## src/rtl/lsu.sv

```systemverilog
// Load/store unit: byte/half/word accesses to a word-wide data memory without byte enables.
// Define MISALIGN_CHECK_EN to reject misaligned half/word accesses with err instead of truncating the address.
`ifndef WORD_LEN
`define WORD_LEN 32
`endif

module lsu (
    input  logic                 clk,
    input  logic                 rst_n,
    input  logic                 req,
    input  logic                 we,
    input  logic [2:0]           funct3,
    input  logic [`WORD_LEN-1:0] addr,
    input  logic [`WORD_LEN-1:0] wdata_in,
    output logic                 busy,
    output logic                 done,
    output logic [`WORD_LEN-1:0] rdata_out,
    output logic                 err,
    output logic [`WORD_LEN-1:0] addr_d,
    input  logic [`WORD_LEN-1:0] rdata,
    output logic                 wen,
    output logic [`WORD_LEN-1:0] wdata
);
    localparam int W = `WORD_LEN;

    typedef enum logic [2:0] {
        IDLE       = 3'd0,
        RD_ISSUE   = 3'd1,
        RD_CAPTURE = 3'd2,
        WR         = 3'd3,
        RESP       = 3'd4
    } state_t;

    state_t       state_q, state_d;
    logic [W-1:0] acc_addr_q, acc_addr_d;
    logic [2:0]   funct3_q, funct3_d;
    logic         we_q, we_d;
    logic [W-1:0] store_word_q, store_word_d;  // latched store data, later the merged word
    logic [W-1:0] rdata_out_q, rdata_out_d;
    logic         misalign;
    logic [7:0]   lane_b;
    logic [15:0]  lane_h;
    logic [W-1:0] load_ext, merged;

`ifdef MISALIGN_CHECK_EN
    logic err_q, err_d;
    assign misalign = (funct3[1:0] == 2'b01 && addr[0]) || (funct3[1] && addr[1:0] != 2'b00);
`else
    assign misalign = 1'b0;
`endif

    // Lane extraction and read-modify-write merge, both keyed by the latched access.
    always_comb begin
        unique case (acc_addr_q[1:0])
            2'd0: lane_b = rdata[7:0];
            2'd1: lane_b = rdata[15:8];
            2'd2: lane_b = rdata[23:16];
            2'd3: lane_b = rdata[31:24];
        endcase
        lane_h = acc_addr_q[1] ? rdata[31:16] : rdata[15:0];

        load_ext = rdata;
        if (funct3_q[1:0] == 2'b00)
            load_ext = {{(W-8){lane_b[7] & ~funct3_q[2]}}, lane_b};
        else if (funct3_q[1:0] == 2'b01)
            load_ext = {{(W-16){lane_h[15] & ~funct3_q[2]}}, lane_h};

        merged = rdata;
        if (funct3_q[1:0] == 2'b00) begin
            unique case (acc_addr_q[1:0])
                2'd0: merged[7:0]   = store_word_q[7:0];
                2'd1: merged[15:8]  = store_word_q[7:0];
                2'd2: merged[23:16] = store_word_q[7:0];
                2'd3: merged[31:24] = store_word_q[7:0];
            endcase
        end else if (acc_addr_q[1]) begin
            merged[31:16] = store_word_q[15:0];
        end else begin
            merged[15:0]  = store_word_q[15:0];
        end
    end

    // NOTE: every variable gets a hold default first so no path can infer a latch.
    always_comb begin
        state_d      = state_q;
        acc_addr_d   = acc_addr_q;
        funct3_d     = funct3_q;
        we_d         = we_q;
        store_word_d = store_word_q;
        rdata_out_d  = rdata_out_q;
`ifdef MISALIGN_CHECK_EN
        err_d        = err_q;
`endif
        case (state_q)
            IDLE: begin
                if (req) begin
                    acc_addr_d = addr;
                    funct3_d   = funct3;
                    we_d       = we;
                    if (we) store_word_d = wdata_in;
`ifdef MISALIGN_CHECK_EN
                    err_d      = misalign;
`endif
                    if (misalign)
                        state_d = RESP;
                    else if (we && funct3[1])
                        state_d = WR;
                    else
                        state_d = RD_ISSUE;
                end
            end
            RD_ISSUE:   state_d = RD_CAPTURE;
            RD_CAPTURE: begin
                if (we_q) begin
                    store_word_d = merged;
                    state_d      = WR;
                end else begin
                    rdata_out_d  = load_ext;
                    state_d      = RESP;
                end
            end
            WR:         state_d = RESP;
            RESP:       state_d = IDLE;
            default:    state_d = IDLE;
        endcase
    end

    // NOTE: sequential state uses non-blocking assignments so all registers update together.
    always_ff @(posedge clk or negedge rst_n) begin
        if (!rst_n) begin
            state_q      <= IDLE;
            acc_addr_q   <= '0;
            funct3_q     <= '0;
            we_q         <= 1'b0;
            store_word_q <= '0;
            rdata_out_q  <= '0;
`ifdef MISALIGN_CHECK_EN
            err_q        <= 1'b0;
`endif
        end else begin
            state_q      <= state_d;
            acc_addr_q   <= acc_addr_d;
            funct3_q     <= funct3_d;
            we_q         <= we_d;
            store_word_q <= store_word_d;
            rdata_out_q  <= rdata_out_d;
`ifdef MISALIGN_CHECK_EN
            err_q        <= err_d;
`endif
        end
    end

    assign busy      = (state_q != IDLE);
    assign done      = (state_q == RESP);
    assign wen       = (state_q == WR);
    assign addr_d    = {acc_addr_q[W-1:2], 2'b00};
    assign wdata     = store_word_q;
    assign rdata_out = rdata_out_q;
`ifdef MISALIGN_CHECK_EN
    assign err       = done & err_q;
`else
    assign err       = 1'b0;
`endif

endmodule

```

## config.mk

```make
export PLATFORM = asap7
export DESIGN_NAME = lsu
export DESIGN_NICKNAME = d
export VERILOG_FILES = /design/src/rtl/lsu.sv
export SDC_FILE = /design/constraint.sdc
export NUM_CORES = 1
export LEC_CHECK = 0
export BUFFER_PORTS_ARGS = -buffer_cell BUFx4_ASAP7_75t_R
export CAP_MARGIN = 0
export CORE_ASPECT_RATIO = 1.1
export CORE_MARGIN = 1
export CORE_UTILIZATION = 58
export CORNER = WC
export DETAILED_ROUTE_END_ITERATION = 16
export PLACE_DENSITY = 0.88
export SYNTH_ARGS = -nofsm -noshare
export SYNTH_HDL_FRONTEND = slang
export SYNTH_SLANG_ARGS = --single-unit
```

## constraint.sdc

```tcl
# times in ps, capacitances in fF
create_clock -name clk -period 1055 [get_ports clk]
set_input_delay 105.5 -clock clk [delete_from_list [all_inputs] [get_ports clk]]
set_output_delay 105.5 -clock clk [all_outputs]
set_load 1 [all_outputs]
```

==> flow_metrics.env, run 1 <==
export IMPL_max_slew_margin_rel_pct=18.81
export IMPL_area_growth_pct=24.61
export IMPL_cts_root_buf="BUFx4"
export IMPL_timing_rr_start="state_q[1]$_DFFE_PN0P_"
export IMPL_track_usage_pct=12.53
export IMPL_crit_arrival_ps=811
export IMPL_hold_slack_ps=36.35
export IMPL_first_iter_violations=154
export IMPL_cts_setup_buffers=0
export IMPL_die_w_um=13.98
export IMPL_leakagePower_uw=1.140
export IMPL_r2r_end="rdata_out[28]$_DFFE_PN0P_"
export IMPL_seq_area_frac_synth_pct=42.66
export IMPL_syn_inst=710
export IMPL_fin_worst_skew_ps=8.322
export IMPL_tns_ps=0
export IMPL_path_class="reg -> reg"
export IMPL_rows=48
export IMPL_fp_coreArea_um2=154.7
export IMPL_post_route_min_period_ps=741.6
export IMPL_die_h_um=15.17
export IMPL_port_buffers=199
export IMPL_gp_congestion=0.6045
export IMPL_syn_cell_area_um2=91.52
export IMPL_yosysTopAreaCell="DFFASRHQNx1"
export IMPL_layout_commonest_cell="BUFx4"
export IMPL_start_util_pct=59.17
export IMPL_clk_insertion_delay_late_ps=98
export IMPL_finalSetupViolations=0
export IMPL_cts_resized=0
export IMPL_final_cell_mix="BUFx4 (208), INVx1 (104), DFFASRHQNx1 (103), TIEHIx1 (103), AO21x1 (79)"
export IMPL_cts_hold_buf=0
export IMPL_finalCritPeriodShare_pct=70.29
export IMPL_p_seq_share_pct=33.6
export IMPL_rr_worst_depth=6
export IMPL_drc=0
export IMPL_ys_warn_count=1
export IMPL_wl_m2_um=656
export IMPL_cts_tree="built"
export IMPL_end_kind="flip-flop"
export IMPL_drt_total_wl_mm=2.181
export IMPL_worst_slew_pin_slew_ps=259.8
export IMPL_avgViaCountPerCell=7.008
export IMPL_drive_above_1_share_pct=34.46
export IMPL_wl_m4_um=366
export IMPL_hold_viol_final=0
export IMPL_clock_power_share_pct=8.7
export IMPL_cts_htree_levels=3
export IMPL_avgSynthCellArea_um2=0.1289
export IMPL_synthDistinctLibCells=28
export IMPL_switching_share_pct=37.89
export IMPL_clock_sinks=103
export IMPL_synth_top_area_share_pct=42.66
export IMPL_power_total_uw=577.4
export IMPL_ir_worst_vdd_mv=1.475
export IMPL_vias=7281
export IMPL_intPower_uw=357.5
export IMPL_antenna_cells=0
export IMPL_cts_inserted_buffers=9
export IMPL_slew_violations=0
export IMPL_wl_m3_mm=1.053
export IMPL_ant_nets=0
export IMPL_grt_pass1_vias=6623
export IMPL_hp_class="in -> async"
export IMPL_power_density_mw_per_mm2=5063
export IMPL_pin_count=203
export IMPL_overflow=0
export IMPL_r2r_slack_ps=313
export IMPL_synth_area_leaders="DFFASRHQNx1 (43%), AO21x1 (7.6%), BUFx2 (5.7%)"
export IMPL_firstDrtPassIters=4
export IMPL_critPathMaxFanout=42
export IMPL_grt_pass1_wl_mm=3.344
export IMPL_max_freq_mhz=1348
export IMPL_rsz0062_at_grt="no"
export IMPL_dpl_hpwl_mm=1.700
export IMPL_status="finished, final reports clean"
export IMPL_critical_path_required_ps=1125
export IMPL_wl_per_cell_um=2.099
export IMPL_cap_violations=0
export IMPL_clkSlewWorstSetupHoldPaths_ps=42
export IMPL_combPwrFrac_pct=57.7
export IMPL_switching_power_uw=218.8
export IMPL_nets=1042
export IMPL_fp_dieArea_um2=212.1
export IMPL_clockBufferDepth=2
export IMPL_cp_start_kind="flip-flop"
export IMPL_grt_start_max_net_pins=58
export IMPL_ys_seq_elements=103
## power by group through the flow
stage	sequential (uW)	clock, uW	combinational, uW
2_1_floorplan	185	0	265
3_3_place_gp	195	0	328
3_5_place_dp	196	0	332
4_1_cts	193	50.6	333
5_1_grt	196	53.2	349
6_report	194	50.1	333
## worst max path at each step
stage,cells past startpoint,start,endpoint
finish,6,state_q[1]$_DFFE_PN0P_,rdata_out[28]$_DFFE_PN0P_
global route,6,state_q[1]$_DFFE_PN0P_,rdata_out[26]$_DFFE_PN0P_
CTS,6,state_q[1]$_DFFE_PN0P_,rdata_out[26]$_DFFE_PN0P_
detailed placement,6,state_q[1]$_DFFE_PN0P_,rdata_out[26]$_DFFE_PN0P_
global placement,6,state_q[1]$_DFFE_PN0P_,rdata_out[28]$_DFFE_PN0P_
floorplan,7,state_q[1]$_DFFE_PN0P_,rdata_out[0]$_DFFE_PN0P_
## critical path, stage by stage (launching register included)
cell and delay, ps:
DFFASRHQNx1 125, INVx1 77, AND2x2 126, NAND2x1 159
BUFx2 125, AND2x2 56, OR3x1 24
## synth_stat cells
cell / n
AOI21x1: 10
NAND2x1: 29
AO21x1: 79
OAI21x1: 17
BUFx2: 72
OA22x2: 7
OR4x1: 12
OAI22x1: 17
OR3x1: 23
AO221x1: 8
BUFx12f: 1
INVx2: 1
TIEHIx1: 1
TIELOx1: 1
AND3x1: 53
BUFx3: 13
AO22x1: 1
AND2x2: 42
OR2x2: 3
AOI22x1: 9
INVx1: 104
AO32x1: 1
DFFASRHQNx1: 103
OA211x2: 34
NOR2x1: 46
BUFx6f: 3
OA21x2: 18
BUFx4f: 2
## sequential cells by signal, summed over array words and instances (netlist names)
signal / cells
funct3_q: 3
state_q: 3
wdata: 32
we_q: 1
rdata_out: 32
acc_addr_q: 32
## per-layer routing
| metal | share of wire [%] | vias to the layer above | track usage [%] |
|---|---|---|---|
| M1 | - | 2673 | - |
| M2 | 30 | 3834 | 26.28 |
| M3 | 48 | 668 | 24.73 |
| M4 | 17 | 106 | 6.310 |
| M5 | 4.8 | 0 | 4.357 |
| M6 | 0 | 0 | 0 |
| M7 | 0 | - | 0 |
## layout make-up
class | instances | area [um^2]
clock buffer | 13 | 1.575
clock inverter | 2 | 0.1458
fill | 818 | 40.62
inverter | 105 | 4.607
multi-input combinational | 409 | 40.46
sequential | 103 | 39.05
tap | 96 | 2.799
tie | 106 | 4.636
timing repair buffer | 205 | 20.78
## stage by stage
stage / cells / utilization [%] / instance area, um^2 / worst slack (ps)
final: 1039 / 73.74 / 114.0 / 313.4
after global routing: 1039 / 73.74 / 114.0 / 291.7
after CTS: 1039 / 73.74 / 114.0 / 336.2
after detailed placement: 1024 / 72.62 / 112.3 / 337.8
after global placement: 1024 / 72.62 / 112.3 / 350.9
after floorplan: 814 / - / 96.07 / 605.9
## logic make-up (layout without fill, tap and decap cells)
group	after synthesis	after routing	share of synthesized area, %
DFF	103	103	42.66
AOI/OAI and AO/OA	201	201	24.14
buffers and inverters	196	325	13.03
and+or+nand+nor	208	208	20.07
other	2	106	0.09559
Note: power is estimated with default switching activity, not from simulation.
==> run 2: changes to the inputs <==
ABC_AREA = 1   (was not set)
CORE_UTILIZATION = 55   (was 58)
PLACE_DENSITY = 0.82   (was 0.88)
clock period = 732 ps   (was 1055 ps; I/O delays follow)
==> flow_metrics.env, run 2 <==
export IMPL_status="finished, final reports clean"
export IMPL_hold_end="wdata[22]$_DFFE_PN0P_"
export IMPL_clock_power_share_pct=7.8
export IMPL_post_route_min_period_ps=577.9
export IMPL_first_iter_violations=203
export IMPL_layout_commonest_cell="BUFx4"
export IMPL_critical_path_required_ps=659
export IMPL_worst_slew_pin_slew_ps=233.7
export IMPL_rows=53
export IMPL_cts_root_buf="BUFx4"
export IMPL_synth_area_leaders="DFFASRHQNx1 (37%), OAI21x1 (8.5%), AOI21x1 (8.2%)"
export IMPL_die_h_um=16.53
export IMPL_fp_dieArea_um2=251.3
export IMPL_hold_slack_ps=11.79
export IMPL_grt_start_max_net_pins=59
export IMPL_ir_worst_vdd_mv=2.273
export IMPL_holdPathStages=3
export IMPL_r2r_end="wdata[19]$_DFFE_PN0P_"
export IMPL_syn_inst=829
export IMPL_grt_pass1_vias=7358
export IMPL_cp_start_kind="flip-flop"
export IMPL_critPathMaxFanout=36
export IMPL_synth_common_cells="INVx1 (136), DFFASRHQNx1 (103), OAI21x1 (77)"
export IMPL_synthArstFlopShare_pct=100.0
export IMPL_finalCritPeriodShare_pct=78.95
export IMPL_timing_rr_start="acc_addr_q[1]$_DFFE_PN0P_"
export IMPL_fin_worst_skew_ps=6.380
export IMPL_tns_ps=0
export IMPL_area_growth_pct=22.08
export IMPL_cap_violations=0
export IMPL_r2r_slack_ps=182
export IMPL_placed_area_um2=127.1
export IMPL_yosysTopAreaCell="DFFASRHQNx1"
export IMPL_clkSlewWorstSetupHoldPaths_ps=45
export IMPL_leakagePower_uw=1.237
export IMPL_ys_seq_elements=103
export IMPL_wl_per_cell_um=2.066
export IMPL_max_slew_margin_rel_pct=26.95
export IMPL_avgViaCountPerCell=6.783
export IMPL_drt_total_wl_mm=2.456
export IMPL_finalSetupViolations=0
export IMPL_avgSynthCellArea_um2=0.1273
export IMPL_track_usage_pct=11.99
export IMPL_ant_nets=0
export IMPL_cts_inserted_buffers=9
export IMPL_fp_coreArea_um2=188.5
export IMPL_firstDrtPassIters=3
export IMPL_syn_cell_area_um2=105.5
export IMPL_final_core_util_pct=68.31
export IMPL_clockBufferDepth=2
export IMPL_overflow=0
export IMPL_switching_share_pct=44.16
export IMPL_synthDistinctLibCells=33
export IMPL_seq_area_frac_synth_pct=37.01
export IMPL_ys_warn_count=1
export IMPL_slew_violations=0
export IMPL_end_kind="output pin"
export IMPL_fin_ws_ps=154.1
export IMPL_power_density_mw_per_mm2=7139
export IMPL_dpl_hpwl_mm=1.902
export IMPL_cts_resized=0
export IMPL_crit_arrival_ps=505
export IMPL_clk_insertion_delay_late_ps=96
export IMPL_intPower_uw=512.3
export IMPL_port_buffers=199
export IMPL_vias=8065
export IMPL_max_freq_mhz=1730
export IMPL_holdCritStartpoint="wdata_in[22]"
export IMPL_dp_slack_ps=192.3
export IMPL_pin_count=203
export IMPL_gp_congestion=0.5941
export IMPL_nets=1182
export IMPL_start_util_pct=55.95
export IMPL_hold_viol_final=0
export IMPL_drc=0
export IMPL_rr_worst_depth=6
export IMPL_yosysMostFrequentCell="INVx1"
export IMPL_cts_tree="built"
export IMPL_synth_top_area_share_pct=37.01
export IMPL_path_class="reg -> out"
export IMPL_ys_flop_type="DFFASRHQNx1"
export IMPL_clock_sinks=103
export IMPL_die_w_um=15.21
export IMPL_cts_htree_levels=3
export IMPL_final_area_um2=128.8
export IMPL_switching_power_uw=406.0
export IMPL_combPwrFrac_pct=64.3
export IMPL_grt_pass1_wl_mm=3.788
export IMPL_rsz0062_at_grt="no"
export IMPL_antenna_cells=0
export IMPL_hp_class="in -> reg"
export IMPL_drive_above_1_share_pct=27.89
export IMPL_final_cell_mix="BUFx4 (208), INVx1 (136), DFFASRHQNx1 (103), TIEHIx1 (103), OAI21x1 (77)"
export IMPL_p_seq_share_pct=27.9
[run 2: kinds of logic after synthesis]
kind of cell    count (synthesis)  synth area share (%)
simple gates                  249                 23.08
flops                         103                 37.01
compound gates                253                 26.67
buf+inv                       222                 13.16
other cells                     2               0.08292
[run 2: cell type report]
type                       count  area, um^2
fill                        1090       59.75
tie                          106       4.636
timing repair buffer         212       21.36
sequential                   103       39.05
clock inverter                 2      0.1750
tap                          106       3.091
inverter                     145       6.561
clock buffer                  13       1.443
multi-input combinational    502       52.49
[run 2: power by group through the flow]
stage	Clock (uW)	Combinational [uW]	Sequential [uW]
2_1_floorplan	0	476	255
3_3_place_gp	0	586	260
6_report	71.3	591	257
3_5_place_dp	0	591	261
5_1_grt	75.7	620	260
4_1_cts	72.0	592	257
[run 2: repair_timing]
action / in CTS / in global routing
hold buffers: 0 / 1
setup buffers: 0 / 0
endpoints found under the hold margin: 0 / 10
[run 2: how the worst max path moves through the flow]
stage                         startpoint  cells past startpoint                     to
6_report          state_q[1]$_DFFE_PN0P_                      5                   busy
5_1_grt           state_q[2]$_DFFE_PN0P_                      5                   busy
4_1_cts           state_q[1]$_DFFE_PN0P_                      5                   busy
3_5_place_dp   acc_addr_q[1]$_DFFE_PN0P_                      6  wdata[19]$_DFFE_PN0P_
3_3_place_gp   acc_addr_q[1]$_DFFE_PN0P_                      6  wdata[17]$_DFFE_PN0P_
2_1_floorplan     state_q[2]$_DFFE_PN0P_                      7  wdata[20]$_DFFE_PN0P_
[run 2: critical path, stage by stage, from the launching register on]
cell,delay [ps]
DFFASRHQNx1,137
INVx3,40
NOR2x1,30
BUFx2,109
INVx1,34
BUFx4,50
[run 2: routing by layer]
layer,vias to the layer above,wire length [um],GRT usage [%]
M5,0,116,3.675
M3,590,1207,24.70
M4,115,322,4.327
M7,-,0,0
M2,4364,809,26.05
M1,2996,-,-
M6,0,0,0
[run 2: per-stage QoR]
| stage | std cells | total power (uW) |
|---|---|---|
| 2_1_floorplan | 933 | 731.0 |
| 3_3_place_gp | 1173 | 845.9 |
| 3_5_place_dp | 1173 | 851.8 |
| 4_1_cts | 1188 | 921.2 |
| 5_1_grt | 1189 | 955.7 |
| 6_report | 1189 | 919.6 |
==> run 3: changes to the inputs <==
ABC_AREA = 0   (was 1)
CORE_UTILIZATION = 49   (was 55)
PLACE_DENSITY = 0.79   (was 0.82)
clock period = 470 ps   (was 732 ps; I/O delays follow)
==> flow_metrics.env, run 3 (synthesis results as in run 1) <==
export IMPL_layout_commonest_cell="BUFx4"
export IMPL_vias=7643
export IMPL_grt_pass1_vias=7047
export IMPL_clockBufferDepth=2
export IMPL_start_util_pct=50.30
export IMPL_nets=1137
export IMPL_placed_area_um2=115.2
export IMPL_rows=52
export IMPL_end_kind="flip-flop"
export IMPL_path_class="reg -> reg"
export IMPL_crit_arrival_ps=514
export IMPL_wl_per_cell_um=2.025
export IMPL_firstDrtPassIters=4
export IMPL_worst_slew_pin_slew_ps=224.0
export IMPL_ant_nets=0
export IMPL_hp_class="in -> reg"
export IMPL_port_buffers=199
export IMPL_cts_htree_levels=3
export IMPL_overflow=0
export IMPL_drive_above_1_share_pct=40.62
export IMPL_final_area_um2=121.7
export IMPL_slew_violations=0
export IMPL_drc=0
export IMPL_fin_worst_skew_ps=6.853
export IMPL_avgViaCountPerCell=6.687
export IMPL_clk_insertion_delay_late_ps=97
export IMPL_multi_input_area_um2=40.46
export IMPL_track_usage_pct=11.46
export IMPL_pin_count=203
export IMPL_post_route_min_period_ps=449.1
export IMPL_hold_viol_final=0
export IMPL_ff_latch_area_um2=39.05
export IMPL_grt_start_max_net_pins=56
export IMPL_power_density_mw_per_mm2=10950
export IMPL_max_slew_margin_rel_pct=29.99
export IMPL_first_iter_violations=254
export IMPL_die_w_um=15.03
export IMPL_critPathMaxFanout=16
export IMPL_clkSlewWorstSetupHoldPaths_ps=45
export IMPL_cts_root_buf="BUFx4"
export IMPL_fp_coreArea_um2=182.0
export IMPL_area_growth_pct=32.93
export IMPL_finalSetupViolations=0
export IMPL_dpl_hpwl_mm=1.759
export IMPL_tns_ps=0
export IMPL_ir_worst_vdd_mv=3.152
export IMPL_cp_start_kind="flip-flop"
export IMPL_final_cell_mix="BUFx4 (208), INVx1 (103), DFFASRHQNx1 (103), TIEHIx1 (103), BUFx2 (86)"
export IMPL_rsz0062_at_grt="no"
export IMPL_die_h_um=16.33
export IMPL_num_fill_cells=1034
export IMPL_fp_dieArea_um2=245.5
export IMPL_gp_congestion=0.5894
export IMPL_status="finished, final reports clean"
export IMPL_max_freq_mhz=2227
export IMPL_cap_violations=0
export IMPL_cts_tree="built"
export IMPL_cts_inserted_buffers=9
export IMPL_finalCritPeriodShare_pct=95.56
export IMPL_antenna_cells=0
export IMPL_grt_pass1_wl_mm=3.586
export IMPL_critical_path_required_ps=535
export IMPL_drt_total_wl_mm=2.315
export IMPL_clock_sinks=103
export IMPL_leakagePower_uw=1.249
-- run 3: cell types whose count changed in the layout (fill, tap and decap cells not counted), sizes merged, moves of 12 or more --
cell,before,now
AND3,39,53
NAND2,86,29
AOI21,74,10
NOR2,75,46
OAI21,77,17
INV,147,109
NAND3,14,0
OR4,0,12
BUF,225,312
OAI22,5,17
AO21,58,79
AND2,19,42
OA211,0,34
-- run 3: worst max-delay path: stages (launching register included) --
cell,delay [ps]
DFFASRHQNx1,121
BUFx2,49
NOR2x1,24
OA21x2,50
AND2x2,96
OAI21x1,41
OAI22x1,29
-- run 3: timing repair --
item | CTS | global route
setup buffers | 0 | 2
hold endpoints to repair | 114 | 3
gates resized for setup | 0 | 1
hold buffers | 62 | 1
setup endpoints to repair | 0 | 8
-- run 3: final cells by class --
type | instances | area share, %
sequential | 103 | 32.09
clock buffer | 12 | 1.103
inverter | 105 | 3.799
tie | 106 | 3.811
clock inverter | 4 | 0.2876
multi-input combinational | 409 | 33.26
timing repair buffer | 300 | 23.15
tap | 104 | 2.493
-- run 3: path summary, 6_finish.rpt --
path | start | end | slack, ps | cells after the start
worst max-delay path | state_q[1]$_DFFE_PN0P_ | wdata[14]$_DFFE_PN0P_ | 21 | 6
worst min-delay path | addr[30] | acc_addr_q[30]$_DFFE_PN0P_ | 10 | 3
max in group asynchronous | rst_n | rdata_out[0]$_DFFE_PN0P_ | 281 | 4
worst max register to register | state_q[1]$_DFFE_PN0P_ | wdata[14]$_DFFE_PN0P_ | 21 | 6
min in group asynchronous | rst_n | rdata_out[29]$_DFFE_PN0P_ | 21 | 3
worst min register to register | wdata[18]$_DFFE_PN0P_ | wdata[18]$_DFFE_PN0P_ | 82 | 1
-- run 3: metrics by stage --
step	hold WS (ps)	setup WS, ps	std cells	total power (uW)	utilization [%]
after floorplan	18.75	20.93	814	1010	-
after global placement	81.97	30.04	1062	1206	63.32
after detailed placement	82.97	22.75	1062	1213	63.32
after CTS	3.656	8.645	1140	1329	66.73
after global routing	0.1268	9.288	1143	1383	66.86
final	9.529	20.89	1143	1332	66.86
-- run 3: where the power goes --
group	internal, uW	switching, uW	total, uW
clock	43.5	68.6	112
combinational	432	364	797
sequential	349	73.8	423
total	824	506	1330
-- run 3: layer usage --
layer  wire [um]  up-vias  global-route usage [%]
M7             0        -                       0
M6             0        0                       0
M5           103        0                   3.557
M4           317      112                   4.376
M3          1119      604                   22.85
M2           775     4063                   25.48
M1             -     2864                       -
